This run uses the IHP SG13G2 PDK with a modified .lib file. The gates' delay, capacitance and power values were changed, so the results differ from those of the original IHP SG13G2. The other PDK files (.lef, .gds, wire RC) are unchanged.

[config.mk]
export PLATFORM = ihp-sg13g2
export DESIGN_NAME = mem_arbiter
export DESIGN_NICKNAME = d
export VERILOG_FILES = /design/src/rtl/mem_arbiter_pkg.sv /design/src/rtl/mem_arbiter_sat_counter.sv /design/src/rtl/mem_arbiter.sv
export SDC_FILE = /design/constraint.sdc
export NUM_CORES = 1
export LEC_CHECK = 0
export ABC_AREA = 1
export BUFFER_PORTS_ARGS = -buffer_cell sg13g2_buf_4
export CAP_MARGIN = 20
export CORE_MARGIN = 22
export CORE_UTILIZATION = 41
export CTS_CLUSTER_SIZE = 7
export DETAILED_ROUTE_END_ITERATION = 8
export LIB_FILES = /design/modified/sg13g2_stdcell_typ_1p20V_25C.lib
export PLACE_DENSITY_LB_ADDON = 0.08
export SYNTH_ARGS = -nofsm -noshare
export SYNTH_HDL_FRONTEND = slang
export SYNTH_HIERARCHICAL = 1
export SYNTH_SLANG_ARGS = --single-unit
[constraint.sdc]
create_clock -name clk -period 0.93 [get_ports clk]
set_input_delay 0.186 -clock clk [delete_from_list [all_inputs] [get_ports clk]]
set_output_delay 0.186 -clock clk [all_outputs]
set_load 0.01 [all_outputs]
[src/rtl/mem_arbiter_pkg.sv]
// Shared types for the main-memory port arbiter.
//   arb_state_e : arbiter FSM state (CPU-priority mode or inside a DMA burst)
//   arb_gnt_e   : which requester owns the memory port in the current cycle
//   DATA_W / ADDR_W / PERF_W : datapath, address and perf-counter widths
package mem_arbiter_pkg;

  typedef enum logic {
    ARB_CPU = 1'b0,
    ARB_DMA = 1'b1
  } arb_state_e;

  typedef enum logic [1:0] {
    GNT_NONE = 2'd0,
    GNT_CPU  = 2'd1,
    GNT_DMA  = 2'd2
  } arb_gnt_e;

  localparam int DATA_W = 16;
  localparam int ADDR_W = 16;
  localparam int PERF_W = 16;

endpackage

[src/rtl/mem_arbiter_sat_counter.sv]
// sat_counter: up-counter that saturates at MAX, with synchronous clear.
//   clk, rst : clock, asynchronous active-high reset (count -> 0)
//   inc      : count up by one unless already at MAX
//   clr      : clear to zero (wins over inc)
//   count    : current value, W bits
module sat_counter #(
  parameter int W   = 4,
  parameter int MAX = 15
) (
  input  logic         clk,
  input  logic         rst,
  input  logic         inc,
  input  logic         clr,
  output logic [W-1:0] count
);

  localparam logic [W-1:0] MAX_V = W'(MAX);

  always_ff @(posedge clk or posedge rst) begin
    if (rst) begin
      count <= '0;
    end else if (clr) begin
      count <= '0;
    end else if (inc && (count != MAX_V)) begin
      count <= count + 1'b1;
    end
  end

endmodule

[src/rtl/mem_arbiter.sv]
// mem_arbiter: shares the single main-memory port between pipeline stage 3
// (CPU) and a DMA/debug requester. CPU has priority; DMA may hold the port
// for a burst of up to MAX_BURST beats; a DMA beat refused STARVE_LIMIT
// times is forced through. halt_sys masks CPU requests so DMA owns the port.
//
// Handshake: the DMA side is valid/ready. A beat is presented with dma_valid
// and transfers in the cycle dma_ready is high; dma_valid/addr/wdata/wr/last
// must stay stable until then. Read data of an accepted read beat comes back
// on dma_rdata with a one-cycle dma_rvalid pulse in the following cycle.
// The CPU side has no ready: it sees cpu_stall and holds its request.
//
// Ports:
//   clk, rst                                 clock, async active-high reset
//   halt_sys                                 CPU halted, CPU requests ignored
//   cpu_req/cpu_wr/cpu_addr/cpu_wdata        stage-3 access
//   cpu_rdata, cpu_stall                     read data / stall to stage 3
//   dma_valid/dma_wr/dma_last/dma_addr/dma_wdata   DMA beat
//   dma_ready, dma_rdata, dma_rvalid         DMA accept / registered read data
//   mem_addr/mem_we/mem_wdata, mem_rdata     memory port (combinational read)
//   perf_cpu_stall, perf_dma_beats           performance counters
//   arb_state                                FSM state (1 = inside DMA burst)
//
// Build option: define ARB_PERF_EN to implement the saturating perf counters;
// otherwise both perf outputs are tied to zero.
module mem_arbiter
  import mem_arbiter_pkg::*;
#(
  parameter int STARVE_LIMIT = 4,
  parameter int MAX_BURST    = 8
) (
  input  logic        clk,
  input  logic        rst,
  input  logic        halt_sys,
  input  logic        cpu_req,
  input  logic        cpu_wr,
  input  logic [15:0] cpu_addr,
  input  logic [15:0] cpu_wdata,
  output logic [15:0] cpu_rdata,
  output logic        cpu_stall,
  input  logic        dma_valid,
  input  logic        dma_wr,
  input  logic        dma_last,
  input  logic [15:0] dma_addr,
  input  logic [15:0] dma_wdata,
  output logic        dma_ready,
  output logic [15:0] dma_rdata,
  output logic        dma_rvalid,
  output logic [15:0] mem_addr,
  output logic        mem_we,
  output logic [15:0] mem_wdata,
  input  logic [15:0] mem_rdata,
  output logic [15:0] perf_cpu_stall,
  output logic [15:0] perf_dma_beats,
  output logic        arb_state
);

  // A limit of 0 would give a zero-width counter; keep at least one bit.
  localparam int WAIT_W  = (STARVE_LIMIT < 1) ? 1 : $clog2(STARVE_LIMIT + 1);
  localparam int BURST_W = (MAX_BURST < 1) ? 1 : $clog2(MAX_BURST + 1);

  arb_state_e         state, next_state;
  arb_gnt_e           gnt;
  logic               creq;
  logic               cpu_gnt, dma_gnt;
  logic               wait_ok;
  logic               burst_end;
  logic [WAIT_W-1:0]  wait_cnt;
  logic [BURST_W-1:0] burst_cnt;

  assign creq    = cpu_req & ~halt_sys;
  assign wait_ok = (wait_cnt < WAIT_W'(STARVE_LIMIT));
  // burst_cnt counts beats already granted in this burst, so the beat
  // granted now is number burst_cnt+1.
  assign burst_end = (burst_cnt >= BURST_W'(MAX_BURST - 1));

  always_comb begin
    gnt        = GNT_NONE;
    next_state = state;
    unique case (state)
      ARB_CPU: begin
        // CPU also wins when nothing is waiting on the DMA side, otherwise a
        // saturated wait_cnt with an idle DMA would stall the CPU forever.
        if (creq && (wait_ok || !dma_valid)) begin
          gnt = GNT_CPU;
        end else if (dma_valid) begin
          gnt = GNT_DMA;
          if (!dma_last && (MAX_BURST > 1)) next_state = ARB_DMA;
        end
      end
      ARB_DMA: begin
        if (dma_valid) begin
          gnt = GNT_DMA;
          if (dma_last || burst_end) next_state = ARB_CPU;
        end else if (creq) begin
          gnt = GNT_CPU;  // bubble in the burst: lend the port to the CPU
        end
      end
      default: begin
        next_state = ARB_CPU;
      end
    endcase
  end

  assign cpu_gnt   = (gnt == GNT_CPU);
  assign dma_gnt   = (gnt == GNT_DMA);
  assign cpu_stall = creq & ~cpu_gnt;
  assign dma_ready = dma_gnt;
  assign cpu_rdata = mem_rdata;
  assign arb_state = (state == ARB_DMA);

  always_comb begin
    mem_addr  = '0;
    mem_wdata = '0;
    mem_we    = 1'b0;
    if (cpu_gnt) begin
      mem_addr  = cpu_addr;
      mem_wdata = cpu_wdata;
      mem_we    = cpu_wr;
    end else if (dma_gnt) begin
      mem_addr  = dma_addr;
      mem_wdata = dma_wdata;
      mem_we    = dma_wr;
    end
    if (rst) mem_we = 1'b0;
  end

  always_ff @(posedge clk or posedge rst) begin
    if (rst) begin
      state <= ARB_CPU;
    end else begin
      state <= next_state;
    end
  end

  always_ff @(posedge clk or posedge rst) begin
    if (rst) begin
      dma_rdata  <= '0;
      dma_rvalid <= 1'b0;
    end else begin
      dma_rvalid <= dma_gnt & ~dma_wr;
      if (dma_gnt && !dma_wr) dma_rdata <= mem_rdata;
    end
  end

  sat_counter #(.W(WAIT_W), .MAX(STARVE_LIMIT)) u_wait_cnt (
    .clk   (clk),
    .rst   (rst),
    .inc   (dma_valid & ~dma_gnt),
    .clr   (dma_gnt),
    .count (wait_cnt)
  );

  // Counts every DMA grant; cleared on the beat that closes the burst, so it
  // reads 1 after the opening beat and is back at 0 outside a burst.
  sat_counter #(.W(BURST_W), .MAX(MAX_BURST)) u_burst_cnt (
    .clk   (clk),
    .rst   (rst),
    .inc   (dma_gnt),
    .clr   (dma_gnt & (next_state == ARB_CPU)),
    .count (burst_cnt)
  );

`ifdef ARB_PERF_EN
  sat_counter #(.W(PERF_W), .MAX(16'hFFFF)) u_perf_stall (
    .clk   (clk),
    .rst   (rst),
    .inc   (cpu_stall),
    .clr   (1'b0),
    .count (perf_cpu_stall)
  );

  sat_counter #(.W(PERF_W), .MAX(16'hFFFF)) u_perf_beats (
    .clk   (clk),
    .rst   (rst),
    .inc   (dma_ready),
    .clr   (1'b0),
    .count (perf_dma_beats)
  );
`else
  assign perf_cpu_stall = '0;
  assign perf_dma_beats = '0;
`endif

endmodule
[ihp-sg13g2_excerpts/config.mk]
# From ihp-sg13g2/config.mk (excerpt)
# The design's config.mk overrides what is set with ?=.
export DONT_USE_CELLS += \
sg13g2_lgcp_1 \
sg13g2_sighold \
sg13g2_slgcp_1 \
sg13g2_dfrbp_2
export IO_PLACER_V ?= Metal2
export IO_PLACER_H ?= Metal3
export CORE_MARGIN ?= 17.5
export PLACE_DENSITY ?= 0.65
export MIN_ROUTING_LAYER    ?= Metal2
export MAX_ROUTING_LAYER    ?= Metal5
[ihp-sg13g2_excerpts/tech.lef]
# From ihp-sg13g2/lef/sg13g2_tech.lef (excerpt)
LAYER Metal2
  TYPE ROUTING ;
  DIRECTION VERTICAL ;
  PITCH 0.48 ;
  WIDTH 0.20 ;
END Metal2
LAYER Metal3
  TYPE ROUTING ;
  DIRECTION HORIZONTAL ;
  PITCH 0.42 ;
  WIDTH 0.20 ;
END Metal3
LAYER Metal4
  TYPE ROUTING ;
  DIRECTION VERTICAL ;
  PITCH 0.48 ;
  WIDTH 0.20 ;
END Metal4
LAYER Metal5
  TYPE ROUTING ;
  DIRECTION HORIZONTAL ;
  PITCH 0.42 ;
  WIDTH 0.20 ;
END Metal5
# From ihp-sg13g2/lef/sg13g2_stdcell.lef (excerpt)
SITE CoreSite
  CLASS CORE ;
  SIZE 0.48 BY 3.78 ;
END CoreSite
[ihp-sg13g2_excerpts/setRC.tcl]
# From ihp-sg13g2/setRC.tcl (excerpt)
# kohm/um and pF/um, for estimates until the routed wires are extracted.
set_layer_rc -layer Metal2 -resistance 2.53519E-03 -capacitance 1.69121E-04
set_layer_rc -layer Metal3 -resistance 1.54329E-03 -capacitance 1.82832E-04
set_layer_rc -layer Metal4 -resistance 6.31424E-04 -capacitance 1.66454E-04
set_layer_rc -layer Metal5 -resistance 6.84051E-04 -capacitance 8.57431E-05
set_wire_rc -signal -resistance 2.07259E-03 -capacitance 1.73072E-04
set_wire_rc -clock -resistance 2.48603E-03 -capacitance 1.44812E-04
[ihp-sg13g2_excerpts/modified/cells.lib]
/* Modified .lib (not the original IHP SG13G2 values) */
/* An excerpt, not the whole library; the values are the modified ones that the flow read. Cells:
   for some kinds of gate, the type with the most total area after synthesis of run 1. Some cells of
   the worst setup path after synthesis of run 1 are included. Some of that path's arcs have their
   delay table, with only the index points near the path's slews and loads. Further tables are
   examples, with their first few index points only. Other cells, attributes and tables are omitted.
   */
/* /design/modified/sg13g2_stdcell_typ_1p20V_25C.lib (modified) */
library (sg13g2_stdcell_typ_1p20V_25C) {
  delay_model : table_lookup;
  capacitive_load_unit (1,pf);
  leakage_power_unit : "1pW";
  time_unit : "1ns";
  voltage_unit : "1V";
  input_threshold_pct_fall : 50;
  input_threshold_pct_rise : 50;
  nom_voltage : 1.2;
  output_threshold_pct_fall : 50;
  output_threshold_pct_rise : 50;
  slew_lower_threshold_pct_fall : 20;
  slew_lower_threshold_pct_rise : 20;
  slew_upper_threshold_pct_fall : 80;
  slew_upper_threshold_pct_rise : 80;
  power_lut_template (POWER_7x7ds1) {
    variable_1 : input_transition_time;
    variable_2 : total_output_net_capacitance;
  }
  lu_table_template (TIMING_DELAY_7x7ds1) {
    variable_1 : input_net_transition;
    variable_2 : total_output_net_capacitance;
  }
  power_lut_template (passive_POWER_7x1ds1) {
    variable_1 : input_transition_time;
  }
  cell (sg13g2_a21oi_1) {
    area : 9.072;
    cell_leakage_power : 57.2385;
    pin (Y) {
      direction : "output";
      function : "!((A1*A2)+B1)";
      max_capacitance : 0.3;
      timing () {
        related_pin : "A1";
        timing_sense : negative_unate;
        timing_type : combinational;
        cell_rise (TIMING_DELAY_7x7ds1) {
          index_1 ("0.0186, 0.0966, 0.174");
          index_2 ("0.001, 0.0234");
          values ( \
            "0.027677, 0.105435", \
            "0.0428622, 0.124586", \
            "0.0511746, 0.140687" \
          );
        }
      }
    }
    pin (A1) {
      direction : "input";
      capacitance : 0.00301392;
      rise_capacitance : 0.00298592;
      fall_capacitance : 0.00304192;
    }
    pin (A2) {
      direction : "input";
      capacitance : 0.00304949;
      rise_capacitance : 0.00309582;
      fall_capacitance : 0.00300316;
    }
    pin (B1) {
      direction : "input";
      capacitance : 0.00287829;
      rise_capacitance : 0.0029488;
      fall_capacitance : 0.00280779;
    }
  }
  cell (sg13g2_buf_1) {
    area : 7.2576;
    cell_leakage_power : 77.2219;
    pin (X) {
      direction : "output";
      function : "A";
      max_capacitance : 0.3;
      internal_power () {
        related_pin : "A";
        rise_power (POWER_7x7ds1) {
          index_1 ("0.0186, 0.0966");
          index_2 ("0.001, 0.0234, 0.039");
          values ( \
            "0.00811448, 0.00869668, 0.00868172", \
            "0.00772913, 0.00820634, 0.00831539" \
          );
        }
      }
    }
    pin (A) {
      direction : "input";
      capacitance : 0.00208232;
      rise_capacitance : 0.00210931;
      fall_capacitance : 0.00205533;
    }
  }
  cell (sg13g2_buf_8) {
    area : 23.5872;
    pin (X) {
      direction : "output";
      function : "A";
      max_capacitance : 2.4;
      timing () {
        related_pin : "A";
        timing_sense : positive_unate;
        timing_type : combinational;
        cell_fall (TIMING_DELAY_7x7ds1) {
          index_1 ("0.0186, 0.0966, 0.174");
          index_2 ("0.001, 0.1872");
          values ( \
            "0.0586279, 0.119583", \
            "0.0931841, 0.155264", \
            "0.116191, 0.180284" \
          );
        }
      }
    }
    pin (A) {
      direction : "input";
      capacitance : 0.00788052;
      rise_capacitance : 0.00801214;
      fall_capacitance : 0.0077489;
    }
  }
  cell (sg13g2_dfrbpq_1) {
    area : 48.9888;
    cell_leakage_power : 270.573;
    pin (Q) {
      direction : "output";
      function : "IQ";
      max_capacitance : 0.3;
      timing () {
        related_pin : "CLK";
        timing_sense : non_unate;
        timing_type : rising_edge;
        cell_rise (TIMING_DELAY_7x7ds1) {
          index_1 ("0.0186, 0.0966");
          index_2 ("0.001, 0.0234, 0.039");
          values ( \
            "0.0859716, 0.121856, 0.14568", \
            "0.106636, 0.142836, 0.166724" \
          );
        }
      }
    }
    pin (CLK) {
      direction : "input";
      capacitance : 0.00315744;
      rise_capacitance : 0.00338506;
      fall_capacitance : 0.00289187;
      internal_power () {
        rise_power (passive_POWER_7x1ds1) {
          index_1 ("0.0186, 0.0966");
          values ( \
            "0.0143608, 0.0138587" \
          );
        }
      }
    }
    pin (D) {
      direction : "input";
      capacitance : 0.00161837;
      rise_capacitance : 0.00160686;
      fall_capacitance : 0.00162988;
    }
    pin (RESET_B) {
      direction : "input";
      capacitance : 0.00579879;
      rise_capacitance : 0.00581011;
      fall_capacitance : 0.00578935;
    }
    ff (IQ,IQN) {
      clear : "RESET_B'";
      clocked_on : "CLK";
      next_state : "D";
    }
  }
  cell (sg13g2_inv_1) {
    area : 5.4432;
    cell_leakage_power : 48.5125;
    pin (Y) {
      direction : "output";
      function : "!(A)";
      max_capacitance : 0.3;
      timing () {
        related_pin : "A";
        timing_sense : negative_unate;
        timing_type : combinational;
        cell_rise (TIMING_DELAY_7x7ds1) {
          index_1 ("0.0186, 0.0966");
          index_2 ("0.001, 0.0234, 0.039");
          values ( \
            "0.0125445, 0.0517871, 0.0781636", \
            "0.0242984, 0.0777012, 0.105129" \
          );
        }
      }
    }
    pin (A) {
      direction : "input";
      capacitance : 0.0029248;
      rise_capacitance : 0.00297758;
      fall_capacitance : 0.00287202;
    }
  }
  cell (sg13g2_inv_2) {
    area : 7.2576;
    pin (Y) {
      direction : "output";
      function : "!(A)";
      max_capacitance : 0.6;
      timing () {
        related_pin : "A";
        timing_sense : negative_unate;
        timing_type : combinational;
        cell_rise (TIMING_DELAY_7x7ds1) {
          index_1 ("0.0186, 0.0966");
          index_2 ("0.001, 0.0468");
          values ( \
            "0.0109079, 0.0514243", \
            "0.0205347, 0.0772968" \
          );
        }
      }
    }
    pin (A) {
      direction : "input";
      capacitance : 0.00578838;
      rise_capacitance : 0.00589193;
      fall_capacitance : 0.00568482;
    }
  }
  cell (sg13g2_nand2_1) {
    area : 7.2576;
    cell_leakage_power : 67.4338;
    pin (Y) {
      direction : "output";
      function : "!(A*B)";
      max_capacitance : 0.3;
      timing () {
        related_pin : "A";
        timing_sense : negative_unate;
        timing_type : combinational;
        cell_rise (TIMING_DELAY_7x7ds1) {
          index_1 ("0.0186, 0.0966");
          index_2 ("0.001, 0.0234");
          values ( \
            "0.0129493, 0.0495104", \
            "0.0249122, 0.0738224" \
          );
        }
      }
      internal_power () {
        related_pin : "B";
        rise_power (POWER_7x7ds1) {
          index_1 ("0.0186, 0.0966, 0.174");
          index_2 ("0.001, 0.0234, 0.039");
          values ( \
            "0.00249359, 0.0026822, 0.00265065", \
            "0.00229858, 0.00250818, 0.00251482", \
            "0.0024473, 0.00242935, 0.00247679" \
          );
        }
      }
    }
    pin (A) {
      direction : "input";
      capacitance : 0.00308795;
      rise_capacitance : 0.00313257;
      fall_capacitance : 0.00304332;
    }
    pin (B) {
      direction : "input";
      capacitance : 0.00318659;
      rise_capacitance : 0.00331275;
      fall_capacitance : 0.00306041;
    }
  }
  cell (sg13g2_nand2b_1) {
    area : 9.072;
    pin (Y) {
      direction : "output";
      function : "!(!A_N*B)";
      max_capacitance : 0.3;
      timing () {
        related_pin : "B";
        timing_sense : negative_unate;
        timing_type : combinational;
        cell_rise (TIMING_DELAY_7x7ds1) {
          index_1 ("0.0186, 0.0966");
          index_2 ("0.001, 0.0234");
          values ( \
            "0.0149093, 0.0515777", \
            "0.0298333, 0.076282" \
          );
        }
      }
    }
    pin (A_N) {
      direction : "input";
      capacitance : 0.00239913;
      rise_capacitance : 0.00243115;
      fall_capacitance : 0.00236712;
    }
    pin (B) {
      direction : "input";
      capacitance : 0.00323715;
      rise_capacitance : 0.00336377;
      fall_capacitance : 0.00311053;
    }
  }
  cell (sg13g2_nor2_1) {
    area : 7.2576;
    cell_leakage_power : 65.5096;
    pin (Y) {
      direction : "output";
      function : "!(A+B)";
      max_capacitance : 0.3;
      timing () {
        related_pin : "A";
        timing_sense : negative_unate;
        timing_type : combinational;
        cell_rise (TIMING_DELAY_7x7ds1) {
          index_1 ("0.0186, 0.0966");
          index_2 ("0.001, 0.0234");
          values ( \
            "0.0385921, 0.159084", \
            "0.0603618, 0.187717" \
          );
        }
      }
    }
    pin (A) {
      direction : "input";
      capacitance : 0.00276702;
      rise_capacitance : 0.00274108;
      fall_capacitance : 0.00279295;
    }
    pin (B) {
      direction : "input";
      capacitance : 0.00265634;
      rise_capacitance : 0.00272342;
      fall_capacitance : 0.00258926;
    }
  }
  cell (sg13g2_o21ai_1) {
    area : 9.072;
    cell_leakage_power : 79.7832;
    pin (Y) {
      direction : "output";
      function : "!((A1+A2)*B1)";
      max_capacitance : 0.3;
      timing () {
        related_pin : "A1";
        timing_sense : negative_unate;
        timing_type : combinational;
        cell_rise (TIMING_DELAY_7x7ds1) {
          index_1 ("0.0186, 0.0966, 0.174");
          index_2 ("0.001, 0.0234");
          values ( \
            "0.0441154, 0.147594", \
            "0.0629299, 0.168981", \
            "0.0751634, 0.187285" \
          );
        }
      }
    }
    pin (A1) {
      direction : "input";
      capacitance : 0.00407958;
      rise_capacitance : 0.00419166;
      fall_capacitance : 0.00396749;
    }
    pin (A2) {
      direction : "input";
      capacitance : 0.00404213;
      rise_capacitance : 0.00426832;
      fall_capacitance : 0.00381593;
    }
    pin (B1) {
      direction : "input";
      capacitance : 0.00388365;
      rise_capacitance : 0.00399254;
      fall_capacitance : 0.00377476;
    }
  }
  cell (sg13g2_tielo) {
    area : 7.2576;
    cell_leakage_power : 33.5518;
    pin (L_LO) {
      direction : "output";
      function : "0";
    }
  }
}
# results with the modified .lib
# Word-level counts from Yosys, hierarchy flattened
# Cells that the tools add are included.
[totals]
reg_bits = 25
latch_bits = 0
ramBits = 0
mem_bits_ro = 0
wordCells = 56
mem_count = 0
[op_classes]
add_sub_neg = 2
multipliers = 0
div_mod_pow = 0
n_lt_le_gt_ge = 2
n_eq_ne = 4
shifts = 0
mux = 22
n_bitwise = 11
reduce_logical = 10
[ops]
columns = ["cell", "count"]
rows = [
  ["$mux 16", 4],
  ["$mux 1", 9],
  ["$mux 4", 2],
  ["$mux 2", 3],
  ["$mux 3", 2],
  ["$not 1->1", 6],
  ["$and 1x1->1", 5],
  ["$add 4x1->4 const B", 1],
  ["$ge 4x3->1 const B", 1],
  ["$logic_and 1x1->1", 4],
  ["$ne 4x4->1 const B", 1],
  ["$pmux 2 s2", 1],
  ["$reduce_bool 2->1", 2],
  ["$add 3x1->3 const B", 1],
  ["$lt 3x3->1 const B", 1],
  ["$ne 3x3->1 const B", 1],
  ["$eq 2x1->1 const B", 1],
  ["$eq 2x2->1 const B", 1],
  ["$logic_not 1->1", 2],
  ["$logic_or 1x1->1", 2],
  ["$pmux 1 s2", 1],
]

# Depth between registers and ports, before layout
# Gate-level depths: netlist of run 1.
[logic_depth]
word_depth = 11
ltp_mapped = 14
mapped_depth_nobuf = 12

# Cells and area by module
# The synthesis of run 1 kept the hierarchy.
[by_module_without_submodules]
columns = ["mod", "n_inst", "cells_per_inst", "area_each_um2", "seq_area_each_um2"]
rows = [
  ["mem_arbiter", 1, 254, 2801.4, 881.8],
  ["sat_counter (u_burst_cnt)", 1, 26, 364.7, 196.0],
  ["sat_counter (u_wait_cnt)", 1, 19, 268.5, 147.0],
]

# Worst setup path after synthesis of run 1
# No wires, ideal clock.
[synth_path]
kind = "input -> register"
from = "in halt_sys"
to = "reg u_burst_cnt.count[3]"
setup_time_ns = 0.062
t_arrival_ns = 0.740
slack_ns = 0.129
stages = 14
n_path_buf = 2
cell_sequence = "inv_2 -> nand2_1 -> inv_2 -> nand3_1 -> buf_8 -> nand2_2 -> buf_8 -> inv_1 -> nand2_2 -> inv_2 -> nand3_1 -> nand2b_1 -> nand3_1 -> inv_1"
[synth_between]
elab_chain_cells = 8
[synth_lines]
columns = ["item", "line_no", "source"]
rows = [
  ["start: declaration", "mem_arbiter.sv:33", "input logic halt_sys,"],
  ["$not 1->1 *", "mem_arbiter.sv:70", "assign creq = cpu_req & ~halt_sys;"],
  ["$and 1x1->1 *", "mem_arbiter.sv:70", ""],
  ["$mux 1 / $logic_and 1x1->1 (equally long branches)", "mem_arbiter.sv:94, mem_arbiter.sv:83", ""],
  ["$mux 2, on equally long branches", "mem_arbiter.sv:91, mem_arbiter.sv:83", ""],
  ["$pmux 2 s2 *", "mem_arbiter.sv:79", "unique case (state)"],
  ["$eq 2x2->1 *", "mem_arbiter.sv:105", "assign dma_gnt = (gnt == GNT_DMA);"],
  ["named net dma_ready", "mem_arbiter.sv:45", "output logic dma_ready,"],
  ["$and 1x1->1 / $logic_and 1x1->1 (equally long branches)", "mem_arbiter.sv:159, mem_arbiter_sat_counter.sv:24", ""],
  ["$mux 4 / $reduce_bool 2->1 (equally long branches)", "--", ""],
  ["end signal: assignment", "mem_arbiter_sat_counter.sv:25", "count <= count + 1'b1;"],
  ["end: declaration", "mem_arbiter_sat_counter.sv:14", "output logic [W-1:0] count"],
]
# Mark *: on every way through the listed nets, which the timed path passes. The rest lies on a longest branch.
# A chain may end at the register's enable or synchronous reset.

# Worst setup path in the final report of run 1
[layout_path]
from = "reg state, in the netlist arb_state"
to = "out dma_ready"
[layout_between]
elab_chain_cells = 3
[layout_lines]
columns = ["item", "line_no", "source"]
rows = [
  ["start: declaration", "mem_arbiter.sv:61", "arb_state_e state, next_state;"],
  ["start signal: assignment", "mem_arbiter.sv:131", "state <= next_state;"],
  ["$not 1->1", "--", ""],
  ["$pmux 2 s2 *", "mem_arbiter.sv:79", ""],
  ["$eq 2x2->1 *", "mem_arbiter.sv:105", ""],
  ["end: declaration", "mem_arbiter.sv:45", ""],
]
# Every way passes the cells marked *; elsewhere a longest branch is shown, timed or not.

# Use of the excerpt's cells after synthesis of run 1
[synth_cell_usage]
columns = ["cell_type", "count", "total_area_um2"]
rows = [
  ["dfrbpq_1", 25, 1224.7],
  ["nand2_1", 79, 573.4],
  ["buf_1", 49, 355.6],
  ["o21ai_1", 34, 308.4],
  ["inv_1", 51, 277.6],
  ["buf_8", 6, 141.5],
  ["nand2b_1", 6, 54.4],
  ["a21oi_1", 4, 36.3],
  ["inv_2", 4, 29.0],
  ["nor2_1", 1, 7.3],
  ["tielo", 1, 7.3],
  ["other types (7)", 39, 419.1],
  ["total", 299, 3434.7],
]

# Worst setup path after synthesis of run 1, arc by arc
# No wires, ideal clock.
[synth_path_start]
kind = "input -> register"
port_arrival_ns = 0.1860
[synth_path_arcs]
columns = ["cell_type", "arc", "edges", "input_transition_ns", "fanout", "output_load_pF", "arc_delay_ns", "out_arrival_ns"]
rows = [
  ["inv_2", "A to Y", "rise to fall", 0.0000, 1, 0.0030, 0.0094, 0.1954],
  ["nand2_1", "A to Y", "fall to rise", 0.0049, 2, 0.0086, 0.0226, 0.2180],
  ["inv_2", "A to Y", "rise to fall", 0.0255, 2, 0.0061, 0.0153, 0.2333],
  ["nand3_1", "A to Y", "fall to rise", 0.0103, 2, 0.0111, 0.0291, 0.2624],
  ["buf_8", "A to X", "rise to rise", 0.0376, 10, 0.0547, 0.0801, 0.3425],
  ["nand2_2", "A to Y", "rise to fall", 0.0382, 7, 0.0385, 0.0682, 0.4107],
  ["buf_8", "A to X", "fall to fall", 0.0708, 10, 0.0362, 0.0934, 0.5041],
  ["inv_1", "A to Y", "fall to rise", 0.0285, 4, 0.0262, 0.0599, 0.5640],
  ["nand2_2", "B to Y", "rise to fall", 0.0692, 3, 0.0118, 0.0425, 0.6065],
  ["inv_2", "A to Y", "fall to rise", 0.0294, 3, 0.0094, 0.0200, 0.6266],
  ["nand3_1", "A to Y", "rise to fall", 0.0173, 2, 0.0062, 0.0429, 0.6694],
  ["nand2b_1", "B to Y", "fall to rise", 0.0438, 1, 0.0031, 0.0235, 0.6930],
  ["nand3_1", "A to Y", "rise to fall", 0.0184, 1, 0.0029, 0.0315, 0.7244],
  ["inv_1", "A to Y", "fall to rise", 0.0284, 1, 0.0016, 0.0151, 0.7396],
]
[synth_capture]
t_arrival_ns = 0.7396
required_ns = 0.8681
slack_ns = 0.1285

# results with the modified .lib
==> results of run 1 <==
-- cell families (layout without fill, tap and decap cells) --
group | count (synthesis) | count (layout)
AOI/OAI and AO/OA | 38 | 38
DFF | 25 | 25
and+or+nand+nor | 118 | 118
buffers and inverters | 117 | 256
other | 1 | 32
-- registers in the layout (all words and copies together), names as in the netlist --
register,flops
dma_rdata,16
u_burst_cnt/count,4
arb_state,1
u_wait_cnt/count,3
dma_rvalid,1
-- worst paths after layout --
check	from	to	slack, ps	cells past startpoint
setup / recovery	arb_state	dma_ready	-30	8
hold / removal	mem_rdata[1]	dma_rdata[1]	120	3
setup reg to reg	arb_state	u_burst_cnt/count[3]	170	13
hold reg to reg	dma_rdata[2]	dma_rdata[2]	150	2
max in group asynchronous	rst	dma_rdata[15]	550	3
min in group asynchronous	rst	u_wait_cnt/count[2]	180	2
-- critical path: stages (launching register included) --
cell and delay, ps:
dfrbpq_2 110, nand2_2 20, nand3_1 30, buf_8 70, nand2_2 70, buf_1 90
buf_8 70, inv_2 30, buf_4 80
-- cell type report --
class | instances | area share
clock buffer | 8 | 0.0195
inverter | 56 | 0.0548
timing repair buffer | 192 | 0.457
multi-input combinational | 156 | 0.224
sequential | 25 | 0.206
tie | 32 | 0.0390
-- cell usage in the layout, fill, tap and decap left out, types with 2 or more instances in the layout --
master	n
a21oi_1	4
buf_1	18
buf_16	2
buf_2	6
buf_4	170
buf_8	4
dfrbpq_1	23
dfrbpq_2	2
inv_1	50
inv_2	5
nand2_1	73
nand2_2	8
nand2b_1	6
nand3_1	11
nand4_1	18
o21ai_1	34
tielo	32
-- routing by layer --
| layer | share of wire | up-vias | track usage |
|---|---|---|---|
| Metal1 | - | 1203 | - |
| Metal2 | 0.50 | 964 | 0.212 |
| Metal3 | 0.49 | 28 | 0.154 |
| Metal4 | 0.0088 | 0 | 0 |
| Metal5 | 0 | - | 0 |
-- what timing repair did --
| action | CTS | global route |
|---|---|---|
| hold buffers | 0 | 0 |
| setup buffers | 2 | 2 |
| setup endpoints to repair | 33 | 34 |
| resized for setup | 18 | 7 |
| pin swaps | 2 | 0 |
-- per-stage QoR --
stage,instance area (um2),util
2_1_floorplan,3660,-
3_3_place_gp,5680,0.686
3_5_place_dp,5680,0.686
4_1_cts,5890,0.712
5_1_grt,5960,0.720
6_report,5960,0.720
-- power by group --
| group | internal [mW] | switching, mW |
|---|---|---|
| combinational | 0.938 | 0.520 |
| clock | 0.447 | 0.259 |
| sequential | 2.20 | 0.0863 |
| total | 3.58 | 0.865 |
==> out/qor.txt, run 1 <==
Status -> finished with violations
Failing checks -> negative setup slack
Crit path DAT -> 780 ps
DRT iter0 DRCs -> 60
Max Cap Viol -> 0
Port buffer count -> 156
Htree depth -> 2
Dpl hpwl -> 10800 um
Area grow syn2layout -> 73.4%
Min Tclk post-route -> 965 ps
Final hold slack -> 115 ps
Final hold vios -> 0
CTS tree -> built
Max-fanout violation count -> 0
Fin. max-slew vios -> 0
RSZ-0062 raised after global routing -> yes
Max Fclk -> 1040 MHz
Synth unique cells -> 18
Total Routed Length -> 12000 um
Clk sinks -> 25
DRT Pass-1 Iters -> 4
CP Data Required Time -> 740 ps
Critical path peak fanout -> 7
Peak VDD IR -> 5.96 mV
FF/Latch Area -> 1230 um2
Grt ovf -> 0
Worst-path clk slew -> 50 ps
Final period utilization -> 1.04
Dpl cells -> 457
Hold Path Class -> input port to flip-flop
Setup ws final -> -34.7 ps
WL Metal3 -> 5910 um
Cts bufs inserted -> 5
Most numerous cell in the Yosys netlist -> nand2_1
Via-to-Cell Ratio -> 4.68
WL per Instance -> 25.7 um
Fill count -> 405
Largest family of logic cells by synthesized area -> simple AND/OR/NAND/NOR gates
Synthesized area per cell -> 11.5 um2
Critical Path End Type -> primary output
Die area -> 18400 um2
Post-synth top cells -> nand2_1, inv_1, buf_1
XOR/XNOR share of the synthesized area -> 0
Post-synthesis compound-gate area fraction -> 0.100
Pre-CTS WS -> -60.3 ps
DRC violations left -> 0
Final Net Count -> 556
Post-synthesis sequential area ratio -> 0.357
Vias in the first global route -> 2362
Post-Synthesis Cell Area -> 3430 um2
Inserted Diodes -> 0
Global-route wire length before repair -> 17300 um
Post-synth top flop -> dfrbpq_1
WL Metal4 -> 106 um
Final Power -> 4.45 mW
Largest cells by area after synthesis -> dfrbpq_1, nand2_1, buf_1
WL Metal2 -> 6030 um
Clock Skews -> 7.18 ps
Mux share of post-synthesis cell area -> 0
Post-synth top area share -> 0.357
Setup_tns -> -236 ps
Via count -> 2195
Lkg Pwr -> 129 nW
Final cell count without fillers -> 469
Syn Inst Count -> 299
Initial antenna violation count -> 0
Ports -> 189
Std cell rows -> 24
Cell taking the most area after synthesis -> dfrbpq_1
Final setup violation count -> 27
Yosys Warn Count -> 5
TAP cells -> 0
Clock Latency Late Sink -> 190 ps
Global Route Usage Sum -> 0.0897
Final ANT Viol Nets -> 0
Die X -> 136 um
CP startpoint kind -> flip-flop
CTS Buffer Depth -> 2
Placeable Area -> 8270 um2
Final Wtd Congestion -> 0.655
Post-synthesis simple-gate area fraction -> 0.281
Root Driver -> buf_4
CP Class -> flip-flop to primary output
Slew margin rel. -> 0.939
Multi-input gate area -> 1330 um2
Number of synthesized register bits -> 25
Starting Density -> 0.415
Worst-Margin Slew -> 153 ps
PwrDens -> 747 nW/um2
Die H -> 136 um
Largest net degree at the start of global routing -> 9
Share of cells above drive strength 1 -> 0.422
(Power assumes the default switching activity.)
==> run 2: changes to the inputs <==
--- a/config.mk
+++ b/config.mk
@@ -8,8 +8,10 @@
 export ABC_AREA = 1
 export BUFFER_PORTS_ARGS = -buffer_cell sg13g2_buf_4
 export CAP_MARGIN = 20
+export CELL_PAD_IN_SITES_DETAIL_PLACEMENT = 1
+export CELL_PAD_IN_SITES_GLOBAL_PLACEMENT = 2
 export CORE_MARGIN = 22
-export CORE_UTILIZATION = 41
+export CORE_UTILIZATION = 20
 export CTS_CLUSTER_SIZE = 7
 export DETAILED_ROUTE_END_ITERATION = 8
 export LIB_FILES = /design/modified/sg13g2_stdcell_typ_1p20V_25C.lib
# results with the modified .lib
==> run 2 against run 1 <==
The flow now finishes without violations. Sequential power hardly changed. Sequential share of layout area shrank 0.26 points. Via count shrank 2.5%. Clock-buffer cell count did not move. Maximum frequency increased by 4.0%. Combinational power rose by 3%. Sequential cell count unchanged. Power is 1.4% higher.
==> out/qor.txt, run 2 (synthesized netlist as in run 1, its figures left out) <==
Status -> finished clean (was finished with violations)
Worst hold path startpoint -> mem_rdata[3] (was mem_rdata[1])
Inserted Diodes -> 0 (unchanged)
Die area -> 30600 um2 (was 18400 um2)
Final Net Count -> 555 (was 556)
CTS Hold Bufs -> 0 (unchanged)
Global Route Usage Sum -> 0.0598 (was 0.0897)
Final Cell Area -> 6030 um2 (was 5960 um2)
Hold Path Depth -> 3 (unchanged)
Final cell count without fillers -> 468 (was 469)
Pre-CTS WS -> -6.98 ps (was -60.3 ps)
CTS Buffer Depth -> 2 (unchanged)
Worst-Margin Slew -> 177 ps (was 153 ps)
Initial antenna violation count -> 0 (unchanged)
Crit path buffers/inverters -> 4 (was 5)
Critical path peak fanout -> 8 (was 7)
Critical Path End Type -> primary output (unchanged)
Max Cap Viol -> 0 (unchanged)
RSZ-0062 raised after global routing -> yes (unchanged)
CP Data Required Time -> 740 ps (about the same)
Worst path cell trace -> nand2_2, nand3_1, buf_8, inv_8, buf_16, nand2_1, o21ai_1, buf_4 (was nand2_2, nand3_1, buf_8, nand2_2, buf_1, buf_8, inv_2, buf_4)
Final ANT Viol Nets -> 0 (unchanged)
Reg2reg start -> u_wait_cnt/count[2] (was arb_state)
PwrDens -> 748 nW/um2 (was 747 nW/um2)
Hold Path Class -> input port to flip-flop (unchanged)
TAP cells -> 0 (unchanged)
Grt ovf -> 0 (unchanged)
Largest net degree at the start of global routing -> 9 (unchanged)
GRT Max-Usage Layer -> Metal2 (unchanged)
CP startpoint kind -> flip-flop (unchanged)
Peak VDD IR -> 6.89 mV (was 5.96 mV)
Clock Skews -> 6.75 ps (was 7.18 ps)
Slowest cell on crit path -> dfrbpq_2 (unchanged)
Vias in the first global route -> 2503 (was 2362)
Die H -> 175 um (was 136 um)
Final hold vios -> 0 (unchanged)
DRT Pass-1 Iters -> 4 (unchanged)
Global-route wire length before repair -> 19800 um (was 17300 um)
CP Class -> flip-flop to primary output (unchanged)
WL per Instance -> 29.5 um (was 25.7 um)
Final setup violation count -> 0 (was 27)
Clock Latency Late Sink -> 180 ps (was 190 ps)
Dpl hpwl -> 12200 um (was 10800 um)
Die X -> 175 um (was 136 um)
Top Registers -> dma_rdata (16), u_burst_cnt/count (4), u_wait_cnt/count (3) (unchanged)
Fin. max-slew vios -> 0 (unchanged)
Final Wtd Congestion -> 0.616 (was 0.655)
Worst-path clk slew -> 50 ps (about the same)
Share of cells above drive strength 1 -> 0.438 (was 0.422)
Worst flop-to-flop path endpoint -> dma_rdata[10] (was u_burst_cnt/count[3])
Crit path DAT -> 740 ps (was 780 ps)
Starting Density -> 0.205 (was 0.415)
Most frequent cells in the layout -> buf_4, nand2_1, inv_1 (unchanged)
FF-to-FF path depth -> 7 (was 13)
Final hold slack -> 118 ps (was 115 ps)
Cts bufs inserted -> 5 (unchanged)
Most flops, register -> dma_rdata (unchanged)
Reg-to-reg slack, setup -> 230 ps (was 170 ps)
Most common cell after layout, fill and taps aside -> buf_4 (unchanged)
Lkg Pwr -> 405 nW (was 129 nW)
Crit-path max cell delay -> 110 ps (about the same)
Final period utilization -> 0.998 (was 1.04)
Placed Area -> 5680 um2 (unchanged)
Critical path's top delay family -> buffers and inverters (unchanged)
GR Layer Usage Metal3 -> 0.106 (was 0.154)
Setup ws final -> 2.15 ps (was -34.7 ps)
Via-to-Cell Ratio -> 4.57 (was 4.68)
Placeable Area -> 16800 um2 (was 8270 um2)
GRT Metal4 Usage -> 0 (unchanged)
Max reg flops -> 16 (unchanged)
DRT iter0 DRCs -> 68 (was 60)
Max-fanout violation count -> 0 (unchanged)
Min Tclk post-route -> 928 ps (was 965 ps)
DRC violations left -> 0 (unchanged)
Via count -> 2140 (was 2195)
Fill count -> 1275 (was 405)
Port buffer count -> 156 (unchanged)
Dpl cells -> 452 (was 457)
Max Fclk -> 1080 MHz (was 1040 MHz)
Total Routed Length -> 13800 um (was 12000 um)
Utilization after layout -> 0.360 (was 0.720)
Clk sinks -> 25 (unchanged)
Worst Hold End -> dma_rdata[3] (was dma_rdata[1])
Htree depth -> 2 (unchanged)
Std cell rows -> 34 (was 24)
CTS tree -> built (unchanged)
Slew margin rel. -> 0.929 (was 0.939)
Ports -> 189 (unchanged)
Root Driver -> buf_4 (unchanged)
GRT Metal2 Usage -> 0.137 (was 0.212)
Area grow syn2layout -> 75.6% (was 73.4%)
run 2: final cells by class:
cell class	instances	area (um2)	area share
repair buffers	191	2750	0.457
inverters	56	325	0.0538
flip-flops and latches	25	1230	0.204
clock buffers	8	116	0.0192
multi-input cells	156	1380	0.228
tie cells	32	232	0.0385
run 2: worst max path at each step:
stage / depth (start not counted) / from / slack [ps] / end
CTS: 8 / u_wait_cnt/count[2] / -10 / mem_addr[8]
finish: 8 / u_wait_cnt/count[2] / 2 / mem_addr[12]
global placement: 11 / halt_sys / 5 / mem_we
detailed placement: 11 / halt_sys / -7 / mem_wdata[12]
floorplan: 14 / halt_sys / 130 / u_burst_cnt/count[3]
global route: 8 / u_wait_cnt/count[2] / -50 / mem_addr[1]
run 2: repair_timing:
item	4_1_cts	5_1_grt
setup buffers	3	5
endpoints found under the setup margin	30	31
pin swaps	1	3
resized for setup	12	15
run 2: through the flow:
step / setup TNS [ps] / total power [mW]
2_1_floorplan: 0 / 2.87
3_3_place_gp: 0 / 3.72
3_5_place_dp: -17.5 / 3.73
4_1_cts: -121 / 4.51
5_1_grt: -1350 / 4.71
6_report: 0 / 4.51
run 2: worst min-delay path, stage by stage:
cell     delay (ps)
buf_4            60
nand4_1          20
nand2_1          20
run 2: layer usage:
layer | vias up | routed length, um
Metal5 | - | 0
Metal4 | 0 | 20
Metal3 | 8 | 6870
Metal2 | 935 | 6910
Metal1 | 1197 | -
run 2: power breakdown:
| part | total (mW) | switching (mW) | internal [mW] |
|---|---|---|---|
| clock | 0.724 | 0.276 | 0.448 |
| sequential | 2.28 | 0.0879 | 2.20 |
| combinational | 1.50 | 0.543 | 0.959 |
| total | 4.51 | 0.907 | 3.60 |
==> run 3: changes to the inputs <==
--- a/config.mk
+++ b/config.mk
@@ -5,13 +5,14 @@
 export SDC_FILE = /design/constraint.sdc
 export NUM_CORES = 1
 export LEC_CHECK = 0
-export ABC_AREA = 1
 export BUFFER_PORTS_ARGS = -buffer_cell sg13g2_buf_4
 export CAP_MARGIN = 20
 export CELL_PAD_IN_SITES_DETAIL_PLACEMENT = 1
 export CELL_PAD_IN_SITES_GLOBAL_PLACEMENT = 2
+export CORE_ASPECT_RATIO = 1.5
 export CORE_MARGIN = 22
-export CORE_UTILIZATION = 20
+export CORE_UTILIZATION = 22
+export CTS_BUF_LIST = sg13g2_buf_4 sg13g2_buf_8 sg13g2_buf_16
 export CTS_CLUSTER_SIZE = 7
 export DETAILED_ROUTE_END_ITERATION = 8
 export LIB_FILES = /design/modified/sg13g2_stdcell_typ_1p20V_25C.lib
# results with the modified .lib
==> run 3 against run 2 <==
Utilization up 5.0 points. Die area down 7.5%. Sequential power about the same. Power up 9.3%. Hold slack better by 59 ps. Clock skew down 5.8 ps. Sequential share of layout area down 0.23 points.
==> out/qor.txt, run 3 <==
Share of cells above drive strength 1 -> 0.509 (was 0.438)
Slew margin rel. -> 0.951 (was 0.929)
Root Driver -> buf_8 (was buf_4)
Most common cell after layout, fill and taps aside -> buf_4 (unchanged)
Post-synth top area share -> 0.364 (was 0.357)
Clock Latency Late Sink -> 130 ps (was 180 ps)
Peak VDD IR -> 9.44 mV (was 6.89 mV)
Clock Skews -> 0.984 ps (was 6.75 ps)
Total Routed Length -> 12100 um (was 13800 um)
Final period utilization -> 0.976 (was 0.998)
Cts bufs inserted -> 5 (unchanged)
Crit path DAT -> 720 ps (was 740 ps)
Critical path peak fanout -> 6 (was 8)
Pint -> 4.13 mW (was 3.60 mW)
Post-Synthesis Cell Area -> 3370 um2 (was 3430 um2)
Cell taking the most area after synthesis -> dfrbpq_1 (unchanged)
Most frequent cells in the layout -> buf_4, mux2_1, buf_8 (was buf_4, nand2_1, inv_1)
CP startpoint kind -> flip-flop (unchanged)
Global Route Usage Sum -> 0.0573 (was 0.0598)
Switching pwr -> 802 uW (was 907 uW)
DRT Pass-1 Iters -> 3 (was 4)
DRT iter0 DRCs -> 34 (was 68)
Setup_tns -> 0 ps (unchanged)
Ports -> 189 (unchanged)
WL per Instance -> 32.1 um (was 29.5 um)
Crit path buffers/inverters -> 2 (was 4)
Utilization after layout -> 0.410 (was 0.360)
Number of synthesized register bits -> 25 (unchanged)
Most flops, register -> dma_rdata (unchanged)
Final Net Count -> 464 (was 555)
Switching share of power -> 0.163 (was 0.201)
Die X -> 145 um (was 175 um)
Final hold vios -> 0 (unchanged)
Final setup violation count -> 0 (unchanged)
Dpl hpwl -> 11100 um (was 12200 um)
Critical Path End Type -> primary output (unchanged)
Fill count -> 1057 (was 1275)
Htree depth -> 2 (unchanged)
Vias in the first global route -> 2126 (was 2503)
PwrDens -> 809 nW/um2 (was 748 nW/um2)
Yosys Warn Count -> 5 (unchanged)
Crit-path max cell delay -> 110 ps (about the same)
Final Wtd Congestion -> 0.617 (was 0.616)
Via count -> 1768 (was 2140)
Hold Path Class -> flip-flop to flip-flop (was input port to flip-flop)
Fin. max-slew vios -> 0 (unchanged)
Pre-CTS WS -> 5.56 ps (was -6.98 ps)
Inserted Diodes -> 0 (unchanged)
Die H -> 196 um (was 175 um)
Worst-Margin Slew -> 123 ps (was 177 ps)
Final cell count without fillers -> 377 (was 468)
Die area -> 28400 um2 (was 30600 um2)
Max-fanout violation count -> 0 (unchanged)
Worst path cell trace -> o21ai_1, nand2_2, buf_2, mux2_1, buf_4 (was nand2_2, nand3_1, buf_8, inv_8, buf_16, nand2_1, o21ai_1, buf_4)
Final ANT Viol Nets -> 0 (unchanged)
Port buffer count -> 156 (unchanged)
Synthesized area per cell -> 15.8 um2 (was 11.5 um2)
Largest net degree at the start of global routing -> 9 (unchanged)
Min Tclk post-route -> 907 ps (was 928 ps)
Synth unique cells -> 28 (was 18)
Top Registers -> dma_rdata (16), u_burst_cnt/count (4), u_wait_cnt/count (3) (unchanged)
Clk sinks -> 25 (unchanged)
Reg-to-reg slack, setup -> 190 ps (was 230 ps)
Max reg flops -> 16 (unchanged)
Initial antenna violation count -> 0 (unchanged)
Critical path's top delay family -> buffers and inverters (unchanged)
Max Cap Viol -> 0 (unchanged)
Most numerous cell in the Yosys netlist -> buf_1 (was nand2_1)
Syn Inst Count -> 213 (was 299)
Grt ovf -> 0 (unchanged)
Post-synthesis sequential area ratio -> 0.364 (was 0.357)
CP Class -> flip-flop to primary output (unchanged)
Post-synth top flop -> dfrbpq_1 (unchanged)
Area grow syn2layout -> 80.9% (was 75.6%)
Setup ws final -> 22.5 ps (was 2.15 ps)
CTS Hold Bufs -> 0 (unchanged)
Placeable Area -> 14900 um2 (was 16800 um2)
Starting Density -> 0.227 (was 0.205)
RSZ-0062 raised after global routing -> yes (unchanged)
TAP cells -> 0 (unchanged)
CP Data Required Time -> 740 ps (about the same)
Seq pwr share -> 0.469 (was 0.506)
Lkg Pwr -> 347 nW (was 405 nW)
Largest cells by area after synthesis -> dfrbpq_1, mux2_1, buf_1 (was dfrbpq_1, nand2_1, buf_1)
Std cell rows -> 39 (was 34)
Dpl cells -> 366 (was 452)
Worst-path clk slew -> 30 ps (was 50 ps)
Via-to-Cell Ratio -> 4.69 (was 4.57)
Combinational power share -> 0.327 (was 0.333)
Max Fclk -> 1100 MHz (was 1080 MHz)
DRC violations left -> 0 (unchanged)
CTS tree -> built (unchanged)
Clock power frac -> 0.204 (was 0.160)
CTS Buffer Depth -> 2 (unchanged)
Slowest cell on crit path -> buf_2 (was dfrbpq_2)
Global-route wire length before repair -> 17200 um (was 19800 um)
Post-synth top cells -> buf_1, mux2_1, and2_1 (was nand2_1, inv_1, buf_1)
Status -> finished clean (unchanged)
## run 3: cell count changes after synthesis, sizes merged, moves of 4 or more
cell   previous run  this run
nand2            81         5
inv              56         5
mux2              0        48
and2              0        34
o21ai            34         3
nand4            18         1
nand3            11         4
nor2              1         8
buf              61        56
xor2              0         4
## run 3: final timing paths
kind | from | endpoint | depth (start not counted)
worst max-delay path | arb_state | mem_addr[1] | 5
max in group asynchronous | rst | dma_rdata[5] | 3
worst max register to register | arb_state | u_burst_cnt/count[1] | 8
worst min register to register | u_wait_cnt/count[0] | u_wait_cnt/count[0] | 2
worst min-delay path | u_wait_cnt/count[0] | u_wait_cnt/count[0] | 2
min in group asynchronous | rst | u_wait_cnt/count[2] | 2
## run 3: layout make-up
class / instances / area [um2] / area share
Multi-Input combinational cell: 126 / 1640 / 0.269
Tie cell: 32 / 232 / 0.0381
Timing Repair Buffer: 181 / 2810 / 0.461
Sequential cell: 25 / 1230 / 0.201
Inverter: 5 / 27.2 / 0.00447
Clock buffer: 8 / 161 / 0.0265
## run 3: kinds of logic (layout without fill, tap and decap cells)
| logic type | after synthesis | count (layout) | share of synthesized area |
|---|---|---|---|
| mux | 48 | 48 | 0.262 |
| xor+xnor | 6 | 6 | 0.0259 |
| compound gates | 9 | 9 | 0.0269 |
| other cells | 1 | 32 | 0.00216 |
| buf+inv | 61 | 194 | 0.149 |
| flops | 25 | 25 | 0.364 |
| simple gates | 63 | 63 | 0.170 |
## run 3: worst min-delay path, delay by kind of cell, from the launching register on
kind             cells  cell delay, ps
AO/OA/AOI/OAI        1              30
AND/OR/NAND/NOR      1              20
flip-flops           1             110
## run 3: what timing repair did
action / CTS / global route
setup buffers: 1 / 2
pin swaps: 2 / 2
endpoints found under the setup margin: 27 / 33
resized for setup: 0 / 34
## run 3: stage by stage
stage                     instance area, um2  hold slack, ps  power [mW]
after CTS                               5790             180        4.80
after global routing                    6090             191        5.10
after global placement                  5620             171        3.77
after floorplan                         3590             161        2.94
after detailed placement                5620             175        3.78
final                                   6090             177        4.93
## run 3: power by group through the flow
stage          Sequential, mW  Clock, mW  Combinational (mW)
2_1_floorplan            2.33          0               0.613
3_3_place_gp             2.33          0                1.44
3_5_place_dp             2.33          0                1.45
4_1_cts                  2.32       1.03                1.45
5_1_grt                  2.33       1.06                1.71
6_report                 2.31       1.01                1.61
## run 3: routing by layer
layer,wire [um],global-route usage
Metal2,5950,0.127
Metal3,6160,0.104
Metal4,0,0
Metal5,0,0
